## src/rtl/fetch_unit_pkg.sv

```systemverilog
// Shared widths, fetch step, 32-bit address mask and front-end state encoding
// for the instruction fetch unit.
package fetch_unit_pkg;

  localparam int ADDR_W = 64;
  localparam int INSTR_W = 32;
  localparam int FETCH_STEP = 4;
  localparam logic [63:0] ADDR_MASK_32 = 64'h0000_0000_FFFF_FFFF;

  typedef enum logic {
    RUN   = 1'b0,
    DRAIN = 1'b1
  } fetch_state_t;

endpackage

```

## src/rtl/fetch_fifo.sv

```systemverilog
// Synchronous instruction buffer with flush and a combinational head read.
// Overflow protection is the caller's job; the fetch credit rule guarantees it.
module fetch_fifo #(
  parameter int DEPTH = 4,
  parameter int WIDTH = 96
) (
  input  logic                     clock,
  input  logic                     reset,
  input  logic                     flush,
  input  logic                     push,
  input  logic [WIDTH-1:0]         push_data,
  input  logic                     pop,
  output logic [WIDTH-1:0]         head_data,
  output logic                     empty,
  output logic [$clog2(DEPTH):0]   count
);

  localparam int PW = $clog2(DEPTH);

  logic [WIDTH-1:0] mem [DEPTH];
  logic [PW-1:0]    wr_ptr;
  logic [PW-1:0]    rd_ptr;

  always_ff @(posedge clock) begin
    if (reset || flush) begin
      wr_ptr <= '0;
      rd_ptr <= '0;
      count  <= '0;
    end else begin
      if (push) wr_ptr <= wr_ptr + PW'(1);
      if (pop)  rd_ptr <= rd_ptr + PW'(1);
      count <= count + (PW+1)'(push) - (PW+1)'(pop);
    end
  end

  // Storage needs no reset: entries are only visible through count.
  always_ff @(posedge clock) begin
    if (push && !reset && !flush) mem[wr_ptr] <= push_data;
  end

  assign head_data = mem[rd_ptr];
  assign empty     = (count == '0);

endmodule

```

## src/rtl/fetch_unit.sv

```systemverilog
// Instruction fetch front end: owns the fetch PC, issues in-order word fetches
// under a credit limit, buffers responses and handles branch redirects.
module fetch_unit
  import fetch_unit_pkg::*;
#(
  parameter int addressWidth = ADDR_W,
  parameter int instructionWidth = INSTR_W,
  parameter int fifoDepth = 4,
  parameter logic [addressWidth-1:0] resetVector = '0
) (
  input  logic                        clock_i,
  input  logic                        reset_i,
  input  logic                        is64Bit_i,
  input  logic                        isBranching_i,
  input  logic [addressWidth-1:0]     branchTarget_i,
  output logic                        memReq_o,
  output logic [addressWidth-1:0]     memAddr_o,
  input  logic                        memReady_i,
  input  logic                        memValid_i,
  input  logic [instructionWidth-1:0] memData_i,
  input  logic                        stall_i,
  output logic                        instrValid_o,
  output logic [instructionWidth-1:0] instruction_o,
  output logic [addressWidth-1:0]     instructionAddress_o
);

  localparam int CW = $clog2(fifoDepth) + 1;
  localparam logic [addressWidth-1:0] LOW_MASK = addressWidth'(ADDR_MASK_32);
  localparam logic [addressWidth-1:0] STEP = addressWidth'(FETCH_STEP);

  function automatic logic [addressWidth-1:0] mask_addr(input logic [addressWidth-1:0] a,
                                                        input logic wide);
    return wide ? a : (a & LOW_MASK);
  endfunction

  fetch_state_t state, state_next;
  logic [addressWidth-1:0] fetch_pc, resp_pc, latched_target, target_masked, load_pc;
  logic [CW-1:0] outstanding, outstanding_next, fifo_count;
  logic req, fire, push, pop, fifo_empty, head_valid, load_target;
  logic [addressWidth+instructionWidth-1:0] head_data;

  assign target_masked    = mask_addr(branchTarget_i, is64Bit_i);
  assign fire             = req && memReady_i;
  assign outstanding_next = outstanding + CW'(fire) - CW'(memValid_i);
  assign push             = memValid_i && (state == RUN) && !isBranching_i;
  assign head_valid       = !fifo_empty && !reset_i;
  assign pop              = head_valid && !stall_i && !isBranching_i;

  always_ff @(posedge clock_i) begin
    if (reset_i) state <= RUN;
    else         state <= state_next;
  end

  // A redirect with nothing left in flight restarts immediately; otherwise drain first.
  always_comb begin
    state_next  = state;
    load_target = 1'b0;
    load_pc     = latched_target;
    case (state)
      RUN: begin
        if (isBranching_i) begin
          if (outstanding_next == '0) begin
            load_target = 1'b1;
            load_pc     = target_masked;
          end else begin
            state_next = DRAIN;
          end
        end
      end
      DRAIN: begin
        if (!isBranching_i && outstanding_next == '0) begin
          state_next  = RUN;
          load_target = 1'b1;
        end
      end
      default: state_next = RUN;
    endcase
  end

  // Requests are capped so that in-flight plus buffered words always fit the FIFO.
  always_comb begin
    req = 1'b0;
    if (state == RUN)
      req = ({1'b0, outstanding} + {1'b0, fifo_count}) < (CW+1)'(fifoDepth);
  end

  always_ff @(posedge clock_i) begin
    if (reset_i) begin
      fetch_pc       <= resetVector;
      resp_pc        <= resetVector;
      latched_target <= resetVector;
      outstanding    <= '0;
    end else begin
      outstanding <= outstanding_next;
      if (isBranching_i) latched_target <= target_masked;
      if (load_target) begin
        fetch_pc <= load_pc;
        resp_pc  <= load_pc;
      end else begin
        if (fire) fetch_pc <= mask_addr(fetch_pc + STEP, is64Bit_i);
        if (push) resp_pc  <= mask_addr(resp_pc + STEP, is64Bit_i);
      end
    end
  end

  fetch_fifo #(
    .DEPTH(fifoDepth),
    .WIDTH(addressWidth + instructionWidth)
  ) u_fifo (
    .clock     (clock_i),
    .reset     (reset_i),
    .flush     (isBranching_i),
    .push      (push),
    .push_data ({resp_pc, memData_i}),
    .pop       (pop),
    .head_data (head_data),
    .empty     (fifo_empty),
    .count     (fifo_count)
  );

  assign memReq_o             = req && !reset_i;
  assign memAddr_o            = fetch_pc;
  assign instrValid_o         = head_valid;
  assign instruction_o        = head_valid ? head_data[instructionWidth-1:0] : '0;
  assign instructionAddress_o = head_valid ? head_data[addressWidth+instructionWidth-1:instructionWidth] : '0;

endmodule

```

## config.mk

```make
export PLATFORM = asap7
export DESIGN_NAME = fetch_unit
export DESIGN_NICKNAME = d
export VERILOG_FILES = /design/src/rtl/fetch_unit_pkg.sv /design/src/rtl/fetch_fifo.sv /design/src/rtl/fetch_unit.sv
export SDC_FILE = /design/constraint.sdc
export NUM_CORES = 1
export LEC_CHECK = 0
export BUFFER_PORTS_ARGS = -buffer_cell BUFx2_ASAP7_75t_R
export CAP_MARGIN = 20
export CORE_ASPECT_RATIO = 0.75
export CORE_UTILIZATION = 45
export CORNER = WC
export DETAILED_ROUTE_END_ITERATION = 12
export PLACE_DENSITY_LB_ADDON = 0.08
export SYNTH_ARGS = -nofsm -noshare
export SYNTH_HDL_FRONTEND = slang
export SYNTH_HIERARCHICAL = 1
export SYNTH_MINIMUM_KEEP_SIZE = 0
export SYNTH_SLANG_ARGS = --single-unit
```

## constraint.sdc

```tcl
# times in ps, capacitances in fF
create_clock -name clock_i -period 1040 [get_ports clock_i]
set_input_delay 208 -clock clock_i [delete_from_list [all_inputs] [get_ports clock_i]]
set_output_delay 208 -clock clock_i [all_outputs]
set_load 2 [all_outputs]
```

# ---- After elaboration in Yosys (flattened, before gate mapping)
# Memory sizes are Yosys's and may differ from the RTL's. A register that Yosys moved wholly into a read port is not among the register bits.
# Cells that the tools add are included.
dict set report classes {
  n_shift 0
  n_mul 0
  div_mod_pow 0
  n_lt_le_gt_ge 1
  muxes 25
  n_eq_ne 0
  n_reduce_logical 19
  bitwise_logic 1
  addsub 9
}
# operator n
set ops {}
lappend ops {{2-to-1 mux 64 bit} 11}
lappend ops {{adder 64 x 3 -> 64 bit (second input constant)} 2}
lappend ops {{2-to-1 mux 32 bit} 1}
lappend ops {{logical AND 1 bit} 10}
lappend ops {{2-to-1 mux 1 bit} 9}
lappend ops {{adder 3 x 1 -> 3 bit} 2}
lappend ops {{logical NOT 3 bit} 2}
lappend ops {{subtractor 3 x 1 -> 3 bit} 2}
lappend ops {{adder 2 x 1 -> 2 bit (second input constant)} 2}
lappend ops {{adder 3 x 3 -> 4 bit} 1}
lappend ops {{logical NOT 1 bit} 4}
lappend ops {{< comparator 4 x 3 -> 1 bit (second input constant)} 1}
lappend ops {{2-to-1 mux 2 bit} 2}
lappend ops {{case mux 1 bit (2 select lines)} 2}
lappend ops {{nonzero test 2 bit} 2}
lappend ops {{logical OR 1 bit} 1}
lappend ops {{inverter 1 bit} 1}
dict set report totals {
  romBits 0
  output_inout_bits 162
  register_bits 203
  ramBits 384
  input_bits 103
  mem_count 1
  latch_bits 0
}
# memory depth word_bits read_ports rd_ports_with_merged_regs wr line_no
set memory_table {}
lappend memory_table {u_fifo.mem 4 96 1 1 1 fetch_fifo.sv:20} ;# logic [WIDTH-1:0] mem [DEPTH];

# ---- Logic depth before layout (Yosys ltp)
# Gate-level depths: netlist of the first run.
dict set report logic_depth {
  word_depth 11
  depth_mapped 19
}

# ---- Hierarchy
# Netlist of the first run, hierarchy kept.
# module area_per_inst_um2 seq_area_each_um2 cells_each instances
set modules_own_cells {}
lappend modules_own_cells {fetch_fifo 271.363 114.599 2200 1}
lappend modules_own_cells {fetch_unit 200.125 56.570 1718 1}

# ---- Worst setup path before layout of the first run
# Ideal clock, no wire load.
dict set report synth_path {
  path_type {in2reg}
  from {input port memReady_i}
  to {register fetch_pc[10] (netlist: memAddr_o[10])}
  setup_slack_ps -30.0
  setup_time_ps 28.3
  t_required_ps 1011.7
  cell_stages 18
  t_arrival_ps 1041.7
  cell_sequence {INVx1 OR4x1 OR3x1 BUFx2 BUFx2 NAND2x1 AOI21x1 FAx1 XNOR2x2 XNOR2x2 AND2x2 OA31x2 BUFx2 AND2x2 BUFx2 BUFx2 AND3x1 OA21x2}
}
dict set report synth_via {
  elab_chain_cells 8
  word_cells_on_any_way 14
}
# item line_no
set synth_lines {}
lappend synth_lines {{start: declaration} fetch_unit.sv:18} ;# input logic memReady_i,
lappend synth_lines {{logical AND 1 bit *} fetch_unit.sv:43} ;# assign fire = req && memReady_i;
lappend synth_lines {{adder 3 x 1 -> 3 bit} fetch_unit.sv:44} ;# assign outstanding_next = outstanding + CW'(fire) - CW'(memValid_i);
lappend synth_lines {{subtractor 3 x 1 -> 3 bit} fetch_unit.sv:44}
lappend synth_lines {{logical NOT 3 bit} {fetch_unit.sv:62, fetch_unit.sv:71}}
lappend synth_lines {{2-to-1 mux 1 bit, or another cell as far along} fetch_unit.sv:62} ;# if (outstanding_next == '0) begin
lappend synth_lines {{2-to-1 mux 1 bit, or another cell as far along} fetch_unit.sv:61} ;# if (isBranching_i) begin
lappend synth_lines {{case mux 1 bit (2 select lines) / 2-to-1 mux 64 bit (equally long branches)} fetch_unit.sv:59} ;# case (state)
lappend synth_lines {{2-to-1 mux 64 bit / nonzero test 2 bit (equally long branches)} n/a}
lappend synth_lines {{end signal: assignment} fetch_unit.sv:89} ;# fetch_pc <= resetVector;
lappend synth_lines {{end signal: assignment} fetch_unit.sv:97} ;# fetch_pc <= load_pc;
lappend synth_lines {{end signal: assignment} fetch_unit.sv:100} ;# if (fire) fetch_pc <= mask_addr(fetch_pc + STEP, is64Bit_i);
lappend synth_lines {{end: declaration} fetch_unit.sv:37} ;# logic [addressWidth-1:0] fetch_pc, resp_pc, latched_target, target_masked, load_pc;
# Mark *: on every way between the ends. The rest lies on a longest branch, timed or not.
# A chain may end at the register's enable or synchronous reset.

# ---- Worst setup path after layout of the first run
dict set report layout_path {
  from {register u_fifo.count[1]}
  to {register fetch_pc[53] (netlist: memAddr_o[53])}
}
dict set report layout_via {
  elab_chain_cells 11
  word_cells_on_any_way 17
}
# item line_no
set layout_lines {}
lappend layout_lines {{start: declaration} fetch_fifo.sv:15} ;# output logic [$clog2(DEPTH):0] count
lappend layout_lines {{start signal: assignment} fetch_fifo.sv:32} ;# count <= count + (PW+1)'(push) - (PW+1)'(pop);
lappend layout_lines {{adder 3 x 3 -> 4 bit *} fetch_unit.sv:84} ;# req = ({1'b0, outstanding} + {1'b0, fifo_count}) < (CW+1)'(fifoDepth);
lappend layout_lines {{< comparator 4 x 3 -> 1 bit *} fetch_unit.sv:84}
lappend layout_lines {{2-to-1 mux 1 bit *} fetch_unit.sv:83} ;# if (state == RUN)
lappend layout_lines {{logical AND 1 bit *} fetch_unit.sv:43}
lappend layout_lines {{adder 3 x 1 -> 3 bit} fetch_unit.sv:44}
lappend layout_lines {{subtractor 3 x 1 -> 3 bit} fetch_unit.sv:44}
lappend layout_lines {{logical NOT 3 bit} {fetch_unit.sv:62, fetch_unit.sv:71}}
lappend layout_lines {{2-to-1 mux 1 bit, or another cell as far along} fetch_unit.sv:62}
lappend layout_lines {{2-to-1 mux 1 bit, or another cell as far along} fetch_unit.sv:61}
lappend layout_lines {{case mux 1 bit (2 select lines) / 2-to-1 mux 64 bit (equally long branches)} fetch_unit.sv:59}
lappend layout_lines {{2-to-1 mux 64 bit / nonzero test 2 bit (equally long branches)} n/a}
# Marked as above.

==> results.md, run 1 <==
- Vias post-DR: 36400
- PostCTS Resize Cnt: 0
- Largest net degree at the start of global routing: 107
- LEAKAGE: 6510 nW
- Sw frac: 31.0%
- DIE WIDTH: 39.4 um
- CP arrival: 1030 ps
- Post-synth top area share: 36.3%
- Crit path largest cell delay: 107 ps
- Routed len/inst: 3.17 um
- H-tree depth: 2
- Number of global-route vias before repair: 31300
- Ranking of synthesized cells by area: DFFHQNx1 36%, AO21x1 9.0%, OA21x2 6.8%, BUFx2 6.3%, OA211x2 5.2%
- Seq pwr share: 45.3%
- Minimum clock period: 920 ps
- IO buf count: 264
- Register area share after synthesis: 36.3%
- CTS tree: built
- Final net count: 3946
- Vias per cell: 8.82
- Hold crit path type: flip-flop to flip-flop
- Worst-path clk slew: 24 ps
- Unrepaired setup endpoints after global routing: false
- Clock group share of total power: 28.2%
- Post-CTS Setup Repair Bufs: 0
- Row cnt: 103
- Die ar.: 0.00118 mm^2
- Post-synth top area cell: DFFHQNx1
- Cell Area, Placed: 473 um^2
- HPWL after DPL: 8120 um
- Worst Path Max Fanout: 27
- Xor and xnor area share after synthesis: 1.48%
- Simple-gate share of the synthesized area: 21.0%
- First-pass GRT wire length: 19000 um
- Internal power: 1.04 mW
- Number of max-cap violations: 0
- Startpoint types: flip-flop
- Post-synthesis async set-or-reset flop share: 0%
- Combinational fraction of design power: 26.5%
- Final instance area: 488 um^2
- Crit. End Element: flip-flop
- DRT Pass-1 Iters: 5
- Final period util: 88.4%
- Critical path class: flip-flop to flip-flop
- Routed WL: 13100 um
- Layout area overhead: 3.45%
- Top FF cell, synth: DFFHQNx1
- Peak Freq: 1090 MHz
- Dominant cell by count in the synthesized netlist: DFFHQNx1
- Setup TNS: 0 ps
- Total GRT Usage: 12.7%
- Outcome: finished, final reports clean
- Finish-stage setup viols: 0
- Synthesized Nets: 4023
- Layout Skew: 15.0 ps
- FF-to-FF setup slack: 120 ps
- Final Hold Viols: 0
- # fillers: 5520
- Routability cong.: 0.597
- Cells after synthesis: 3918
- Post-synth top cells: 587 x DFFHQNx1, 493 x INVx1, 483 x AO21x1, 408 x BUFx2, 315 x OA21x2
- Grt ovf: 0
- Largest family of logic cells by synthesized area: compound AO/OA/AOI/OAI gates
- Max-slew violations: 0
- Root buf cell: BUFx8
- Syn. warnings: 33
- Worst slew pin tran: 289 ps
- Post-route DRC: 0
- Number of clock sinks: 587
- Post-Syn Area per Cell: 0.120 um^2
- Netlist cell types: 42
- Initial DRC count: 853
- Layout cell share with drive strength beyond 1: 30.3%
- Cell Chain, Critical Path: INVx1 > OA211x2 > OR3x1 > NAND2x2 > AOI21x1 > FAx1 > XNOR2x2 > XNOR2x2 > AND2x2 > OA31x2 > NAND2x1 > BUFx2 > AND3x1 > OA31x2
- WP buf/inv: 2
- NetSw: 0.468 mW
- CTS max path bufs: 3
- Worst Path Required: 1151 ps
- Area of the multi-input gates: 245 um^2
- Pwr Density: 3100 mW/mm^2
- Largest delay share family, worst path: simple AND/OR/NAND/NOR gates
- Initial core utilization: 45.4%
- Post-synthesis compound-gate area fraction: 29.3%
- Core ar.: 0.00104 mm^2
- Hold buffer count at CTS: 0
- Clock Latency Late Sink: 139 ps
- Total CTS buffers: 35
- Reg area: 171 um^2
- Peak VDD IR: 1400 uV
- # diodes: 0
- FF+latch count, synth: 587
- Adder-cell share of the synthesized area: 0.114%
- CP max-delay cell: DFFHQNx1
- Post-DRT Antenna Nets: 0
- Max-slew headroom: 9.57%
- Mapped cell area: 471 um^2
- Chip height: 30.0 um
- # IOs: 265
[metal layers]
metal  GRT usage, %  routed length (um)  up-vias
M7                0                   0        -
M6                0                   0        0
M5             2.24                 345        0
M4             2.24                1120      307
M3             24.8                6080     2272
M2             32.7                5540    20300
M1                -                   -    13500
[power groups by stage]
stage / logic (mW) / registers [mW] / clock network, mW
5_1_grt: 0.419 / 0.688 / 0.444
4_1_cts: 0.399 / 0.684 / 0.429
3_5_place_dp: 0.398 / 0.702 / 0
3_3_place_gp: 0.397 / 0.702 / 0
2_1_floorplan: 0.339 / 0.689 / 0
6_report: 0.401 / 0.685 / 0.426
[worst paths after layout]
check / startpoint / end / cells after the start
max: u_fifo/count[1]$_SDFF_PP0_ / memAddr_o[53]$_SDFFE_PP0P_ / 14
min: memAddr_o[3]$_SDFFE_PP0P_ / memAddr_o[3]$_SDFFE_PP0P_ / 1
max reg2reg: u_fifo/count[1]$_SDFF_PP0_ / memAddr_o[53]$_SDFFE_PP0P_ / 14
min reg2reg: memAddr_o[3]$_SDFFE_PP0P_ / memAddr_o[3]$_SDFFE_PP0P_ / 1
[final cells by class]
class / count / area share, %
Clock buffer: 58 / 3.04
Sequential cell: 587 / 35.1
Tap cell: 258 / 1.54
Clock inverter: 5 / 0.0807
Timing Repair Buffer: 337 / 5.52
Inverter: 494 / 4.48
Multi-Input combinational cell: 2386 / 50.2
[per-stage QoR]
stage	hold slack [ps]	utilization, %	std cells	worst slack [ps]	power, mW
after floorplan	86.9	-	3918	0.724	1.03
after global placement	96.0	45.5	4062	48.2	1.10
after detailed placement	95.4	45.5	4062	44.8	1.10
after CTS	96.8	47.0	4125	134	1.51
after global routing	98.3	47.0	4125	96.3	1.55
final	96.5	47.0	4125	120	1.51
[worst reg2reg max path, stage by stage (launching register included)]
cell and delay, ps:
DFFHQNx1 107, INVx1 52, OA211x2 73, OR3x1 61, NAND2x2 30, AOI21x1 27, FAx1 44, XNOR2x2 64
XNOR2x2 49, AND2x2 47, OA31x2 79, NAND2x1 41, BUFx2 98, AND3x1 82, OA31x2 40
[placed cells by master (no fill, tap or decap), drive strengths merged, types with 3 or more instances in the layout]
cell | synthesis | final
BUF | 451 | 395
INV | 494 | 499
AO221 | 6 | 6
AOI221 | 25 | 25
AO31 | 3 | 3
AO21 | 483 | 483
OA21 | 315 | 315
OR4 | 181 | 181
DFFHQN | 587 | 587
OA211 | 211 | 211
NOR2 | 122 | 122
XNOR2 | 43 | 43
NOR3 | 5 | 5
NAND2 | 177 | 177
OR3 | 94 | 94
AOI211 | 17 | 17
AND4 | 121 | 121
AND5 | 96 | 96
AND3 | 41 | 41
OR5 | 24 | 24
AOI22 | 6 | 6
AO32 | 31 | 31
OAI21 | 156 | 156
OA31 | 7 | 7
AOI21 | 38 | 38
AND2 | 142 | 142
OR2 | 34 | 34
[cells by family after synthesis]
group,Yosys count
AOI/OAI and AO/OA,1303
and+or+nand+nor,1037
buffers and inverters,945
DFF,587
xor gates and xnor gates,43
adders and majority gates,3
[flip-flops by register name, indices dropped and copies added, names as in the netlist, 2 cells and up, named ones only]
signal	cells
resp_pc	63
latched_target	64
outstanding	3
u_fifo/wr_ptr	2
memAddr_o	63
u_fifo/rd_ptr	2
u_fifo/count	3
u_fifo/mem	384
(Power assumes the default switching activity.)
==> inputs of run 2 (changes only) <==
Settings changed: PLACE_DENSITY from default to 0.67, PLACE_DENSITY_LB_ADDON 0.08 to default.
==> results.md, run 2 (synthesis results as in run 1) <==
- Largest registers: u_fifo/mem x384, latched_target x64 (unchanged)
- Outcome: finished, final reports clean (unchanged)
- LEAKAGE: 6540 nW (was 6510 nW)
- DIE WIDTH: 39.4 um (unchanged)
- Peak VDD IR: 1950 uV (was 1400 uV)
- Largest net degree at the start of global routing: 121 (was 107)
- Unrepaired setup endpoints after global routing: false (unchanged)
- IO buf count: 264 (unchanged)
- Pwr Density: 3090 mW/mm^2 (was 3100 mW/mm^2)
- Number of clock sinks: 587 (unchanged)
- Origin of the critical flop-to-flop path: u_fifo/count[1]$_SDFF_PP0_ (unchanged)
- Crit path from: u_fifo/count[1]$_SDFF_PP0_ (unchanged)
- Final period util: 89.8% (was 88.4%)
- Top reg by flops: u_fifo/mem (unchanged)
- Worst Hold Depth: 2 (was 1)
- Row cnt: 103 (unchanged)
- Setup TNS: 0 ps (unchanged)
- CTS max path bufs: 3 (unchanged)
- Hold Slack: 93.2 ps (was 96.5 ps)
- Finished Core Util: 47.1% (was 47.0%)
- Total GRT Usage: 12.4% (was 12.7%)
- DRT Pass-1 Iters: 5 (unchanged)
- Initial core utilization: 45.4% (unchanged)
- Layout Skew: 16.0 ps (was 15.0 ps)
- Minimum clock period: 934 ps (was 920 ps)
- Post-route DRC: 0 (unchanged)
- Total CTS buffers: 35 (unchanged)
- Cells on worst reg2reg path: 14 (unchanged)
- Worst-path clk slew: 24 ps (about the same)
- H-tree depth: 2 (unchanged)
- Grt ovf: 0 (unchanged)
- # diodes: 0 (unchanged)
- Number of global-route vias before repair: 31600 (was 31300)
- Cell Area, Placed: 473 um^2 (about the same)
- Final instance area: 489 um^2 (was 488 um^2)
- CTS tree: built (unchanged)
- Root buf cell: BUFx8 (unchanged)
- Vias post-DR: 36500 (was 36400)
- Layout area overhead: 3.67% (was 3.45%)
- Critical path class: flip-flop to flip-flop (unchanged)
- Post-CTS Setup Repair Bufs: 0 (unchanged)
- Worst Path Required: 1147 ps (was 1151 ps)
- Number of flip-flops in the largest register: 384 (unchanged)
- Routability cong.: 0.607 (was 0.597)
- Initial DRC count: 799 (was 853)
- Vias per cell: 8.83 (was 8.82)
- Max-slew headroom: 3.37% (was 9.57%)
- Chip height: 30.0 um (unchanged)
- Final net count: 3956 (was 3946)
- Die ar.: 0.00118 mm^2 (unchanged)
- # IOs: 265 (unchanged)
- Routed len/inst: 3.07 um (was 3.17 um)
- Hold buffer count at CTS: 0 (unchanged)
- Clock Latency Late Sink: 140 ps (was 139 ps)
- Worst setup margin: 106 ps (was 120 ps)
- Final Hold Viols: 0 (unchanged)
- Peak Freq: 1070 MHz (was 1090 MHz)
- Most common cell after layout, fill and taps aside: DFFHQNx1 (unchanged)
- Post-DRT Antenna Nets: 0 (unchanged)
- Finish-stage setup viols: 0 (unchanged)
- PostCTS Resize Cnt: 0 (unchanged)
- Commonest cells after routing, fill and taps aside: 583 x DFFHQNx1, 488 x INVx1, 483 x AO21x1 (unchanged)
- CP arrival: 1041 ps (was 1030 ps)
- Routed WL: 12700 um (was 13100 um)
- Hold path startpoint: u_fifo/rd_ptr[1]$_SDFFE_PP0P_ (was memAddr_o[3]$_SDFFE_PP0P_)
- Layout cell share with drive strength beyond 1: 30.5% (was 30.3%)
- # fillers: 5344 (was 5520)
- Hold crit path type: flip-flop to flip-flop (unchanged)
- Worst Path Max Fanout: 15 (was 27)
- Max-slew violations: 0 (unchanged)
- Startpoint types: flip-flop (unchanged)
- First-pass GRT wire length: 18600 um (was 19000 um)
- Number of max-cap violations: 0 (unchanged)
- HPWL after DPL: 8040 um (was 8120 um)
- Core ar.: 0.00104 mm^2 (unchanged)
- Worst slew pin tran: 309 ps (was 289 ps)
- Pre-CTS setup slack: 33.6 ps (was 44.8 ps)
- Crit. End Element: flip-flop (unchanged)
## run 2: layout make-up
type,instances,area (um^2),share of cell area [%]
multi-input combinational,2386,245,50.1
tap,258,7.52,1.54
clock inverter,11,1.20,0.245
timing repair buffer,347,27.7,5.67
inverter,494,21.9,4.47
sequential,587,171,35.0
clock buffer,52,14.3,2.92
## run 2: worst paths after layout
check | endpoint | slack (ps)
min reg2reg | flip-flop | 93
max | memAddr_o[59]$_SDFFE_PP0P_ | 106
min | flip-flop | 93
max reg2reg | memAddr_o[59]$_SDFFE_PP0P_ | 106
## run 2: power by group
part           leakage, nW  internal, mW  switching, mW
clock                  322         0.230          0.196
sequential            1610         0.630         0.0537
combinational         4610         0.174          0.219
total                 6540          1.03          0.468
## run 2: worst max-delay path: stages, from the launching register on
cell and delay, ps:
DFFHQNx1 106, INVx1 51, OA211x2 71, OR3x1 61
NAND2x2 30, AOI21x1 27, FAx1 43, XNOR2x2 64
XNOR2x2 53, AND2x2 52, OA31x2 73, AO21x1 117
BUFx2 75, AND2x2 35, AO32x1 35
## run 2: per-layer routing
| metal | GRT usage, % | up-vias | routed length (um) |
|---|---|---|---|
| M7 | 0 | - | 0 |
| M6 | 0 | 0 | 0 |
| M5 | 2.39 | 0 | 368 |
| M4 | 2.84 | 340 | 1450 |
| M3 | 23.9 | 2692 | 5870 |
| M2 | 31.2 | 20000 | 5030 |
| M1 | - | 13500 | - |
## run 2: through the flow
step           total power [mW]  cells
4_1_cts                    1.51   4135
2_1_floorplan              1.03   3918
3_5_place_dp               1.10   4072
5_1_grt                    1.55   4135
6_report                   1.51   4135
3_3_place_gp               1.09   4072
==> inputs of run 3 (changes only) <==
--- a/config.mk
+++ b/config.mk
@@ -10,6 +10,6 @@
 export CORE_ASPECT_RATIO = 0.75
-export CORE_UTILIZATION = 45
+export CORE_UTILIZATION = 55
 export CORNER = WC
 export DETAILED_ROUTE_END_ITERATION = 12
-export PLACE_DENSITY = 0.67
+export PLACE_DENSITY = 0.79
 export SYNTH_ARGS = -nofsm -noshare
==> constraint.sdc (replaced) <==
# times in ps, capacitances in fF
create_clock -name clock_i -period 1040 [get_ports clock_i]
set_input_delay 0 -clock clock_i [delete_from_list [all_inputs] [get_ports clock_i]]
set_output_delay 0 -clock clock_i [all_outputs]
set_load 2 [all_outputs]
==> results.md, run 3 (synthesis results as in run 1) <==
- Post-CTS Setup Repair Bufs: 0 (unchanged)
- Top reg by flops: u_fifo/mem (unchanged)
- Initial core utilization: 55.6% (was 45.4%)
- H-tree depth: 2 (unchanged)
- Total CTS buffers: 34 (was 35)
- Peak VDD IR: 1440 uV (was 1950 uV)
- DIE WIDTH: 35.8 um (was 39.4 um)
- Unrepaired setup endpoints after global routing: false (unchanged)
- Post-DRT Antenna Nets: 0 (unchanged)
- Routed WL: 12300 um (was 12700 um)
- Largest net degree at the start of global routing: 102 (was 121)
- CP max-delay cell: FAx1 (was AO21x1)
- Crit path largest cell delay: 143 ps (was 117 ps)
- Failing checks: slew limit
- Commonest cells after routing, fill and taps aside: 675 x BUFx2, 583 x DFFHQNx1, 488 x INVx1 (was 583 x DFFHQNx1, 488 x INVx1, 483 x AO21x1)
- Routability cong.: 0.600 (was 0.607)
- Max-slew violations: 6 (was 0)
- Max-slew headroom: -0.176% (was 3.37%)
- Layout Skew: 13.9 ps (was 16.0 ps)
- M2 wire length: 4150 um (was 5030 um)
- Minimum clock period: 999 ps (was 934 ps)
- Die ar.: 980 um^2 (was 0.00118 mm^2)
- Layout area overhead: 8.68% (was 3.67%)
- Largest registers: u_fifo/mem x384, latched_target x64 (unchanged)
- M3 wire len: 5990 um (was 5870 um)
- Routed len/inst: 2.76 um (was 3.07 um)
- Peak Freq: 1000 MHz (was 1070 MHz)
- IO buf count: 264 (unchanged)
- Number of flip-flops in the largest register: 384 (unchanged)
- Number of global-route vias before repair: 34000 (was 31600)
- Final Hold Viols: 0 (unchanged)
- Initial DRC count: 1156 (was 799)
- # diodes: 0 (unchanged)
- Inst Count DP: 4020 (was 4072)
- Total GRT Usage: 14.7% (was 12.4%)
- LEAKAGE: 6840 nW (was 6540 nW)
- Grt ovf: 0 (unchanged)
- Critical path class: flip-flop to flip-flop (unchanged)
- Core ar.: 847 um^2 (was 0.00104 mm^2)
- Worst slew pin tran: 321 ps (was 309 ps)
- HPWL after DPL: 7360 um (was 8040 um)
- Final period util: 96.0% (was 89.8%)
- Most common cell after layout, fill and taps aside: BUFx2 (was DFFHQNx1)
- Post-route DRC: 0 (unchanged)
- Hold crit path type: input port to flip-flop (was flip-flop to flip-flop)
- FF-to-FF setup slack: 41 ps (was 106 ps)
- CP arrival: 1116 ps (was 1041 ps)
- # IOs: 265 (unchanged)
- CTS tree: built (unchanged)
- Crit. End Element: flip-flop (unchanged)
- DRT Pass-1 Iters: 5 (unchanged)
- Cell Chain, Critical Path: INVx1 > OA211x2 > OR3x1 > NAND2x1 > AOI21x1 > FAx1 > NAND2x1 > AO31x2 > OA21x2 > BUFx2 > NAND2x1 > OA211x2 (was INVx1 > OA211x2 > OR3x1 > NAND2x2 > AOI21x1 > FAx1 > XNOR2x2 > XNOR2x2 > AND2x2 > OA31x2 > AO21x1 > BUFx2 > AND2x2 > AO32x1)
- Vias post-DR: 38500 (was 36500)
- Clock Latency Late Sink: 136 ps (was 140 ps)
- Area of the multi-input gates: 245 um^2 (about the same)
- First-pass GRT wire length: 18500 um (was 18600 um)
- CTS max path bufs: 3 (unchanged)
- Chip height: 27.4 um (was 30.0 um)
- Most used cell, CP: NAND2x1
- Pwr Density: 2940 mW/mm^2 (was 3090 mW/mm^2)
- WL M4: 1830 um (was 1450 um)
- Startpoint types: flip-flop (unchanged)
- Number of clock sinks: 587 (unchanged)
- Final cell count without fillers: 4466 (was 4135)
- # fillers: 4281 (was 5344)
- Number of max-cap violations: 0 (unchanged)
- Setup TNS: 0 ps (unchanged)
- Row cnt: 93 (was 103)
- Root buf cell: BUFx8 (unchanged)
- Outcome: finished with violations (was finished, final reports clean)
- Finish-stage setup viols: 0 (unchanged)
- Layout cell share with drive strength beyond 1: 36.3% (was 30.5%)
- Final net count: 4317 (was 3956)
- Worst-path clk slew: 24 ps (about the same)
- Worst Path Required: 1158 ps (was 1147 ps)
- Vias per cell: 8.61 (was 8.83)
- Reg area: 171 um^2 (unchanged)
- Worst Path Max Fanout: 17 (was 15)
[run 3: changes by cell type in the layout (fill, tap and decap cells not counted), sizes merged]
cell / delta
INV: -4
BUF: +360
[run 3: through the flow]
step / hold slack (ps) / cell area, um^2 / util, % / total power [mW] / setup slack, ps
2_1_floorplan: 17.1 / 471 / - / 1.03 / 60.2
3_3_place_gp: 48.8 / 470 / 55.4 / 1.08 / 95.1
4_1_cts: 0.529 / 512 / 60.5 / 1.50 / 55.6
5_1_grt: 1.66 / 512 / 60.5 / 1.54 / 6.87
6_report: 6.00 / 512 / 60.5 / 1.51 / 41.4
3_5_place_dp: 48.9 / 470 / 55.4 / 1.09 / 73.5
[run 3: what timing repair did]
action | 4_1_cts | 5_1_grt
endpoints found under the hold margin | 324 | 1
gates resized for setup | 0 | 0
hold buffers | 388 | 1
[run 3: report_power, final]
part           internal (mW)  leakage [nW]  switching, mW  total, mW
registers              0.630          1610         0.0537      0.685
clock network          0.219           304          0.189      0.408
logic                  0.186          4930          0.224      0.415
total                   1.03          6840          0.467       1.51
[run 3: layer usage]
layer | vias up | global-route usage, % | part of all wire [%]
M3 | 3629 | 30.1 | 49
M5 | 0 | 2.62 | 2.9
M7 | - | 0 | 0
M6 | 0 | 0 | 0
M1 | 14200 | - | -
M4 | 372 | 3.46 | 15
M2 | 20300 | 35.2 | 34
[run 3: area by class of cell]
class / instances / share of cell area, %
inverters: 494 / 4.27
clock inverters: 7 / 0.162
flip-flops and latches: 587 / 33.4
multi-input cells: 2386 / 47.8
repair buffers: 709 / 10.4
clock buffers: 50 / 2.67
well taps: 233 / 1.33
[run 3: worst paths after layout]
path	end	depth (start not counted)	from
setup reg to reg	resp_pc[20]$_SDFFE_PP0P_	12	outstanding[0]$_SDFF_PP0_
hold / removal	u_fifo/mem[0][1]$_DFFE_PP_	6	memData_i[1]
setup / recovery	resp_pc[20]$_SDFFE_PP0P_	12	outstanding[0]$_SDFF_PP0_
hold reg to reg	u_fifo/mem[0][52]$_DFFE_PP_	2	u_fifo/mem[0][52]$_DFFE_PP_
[run 3: worst max-delay path, delay by kind of cell (launching register included)]
family	cells	cell delay [ps]
fa+ha+maj	1	143
buf+inv	2	128
compound gates	5	329
simple gates	4	245
flops	1	125
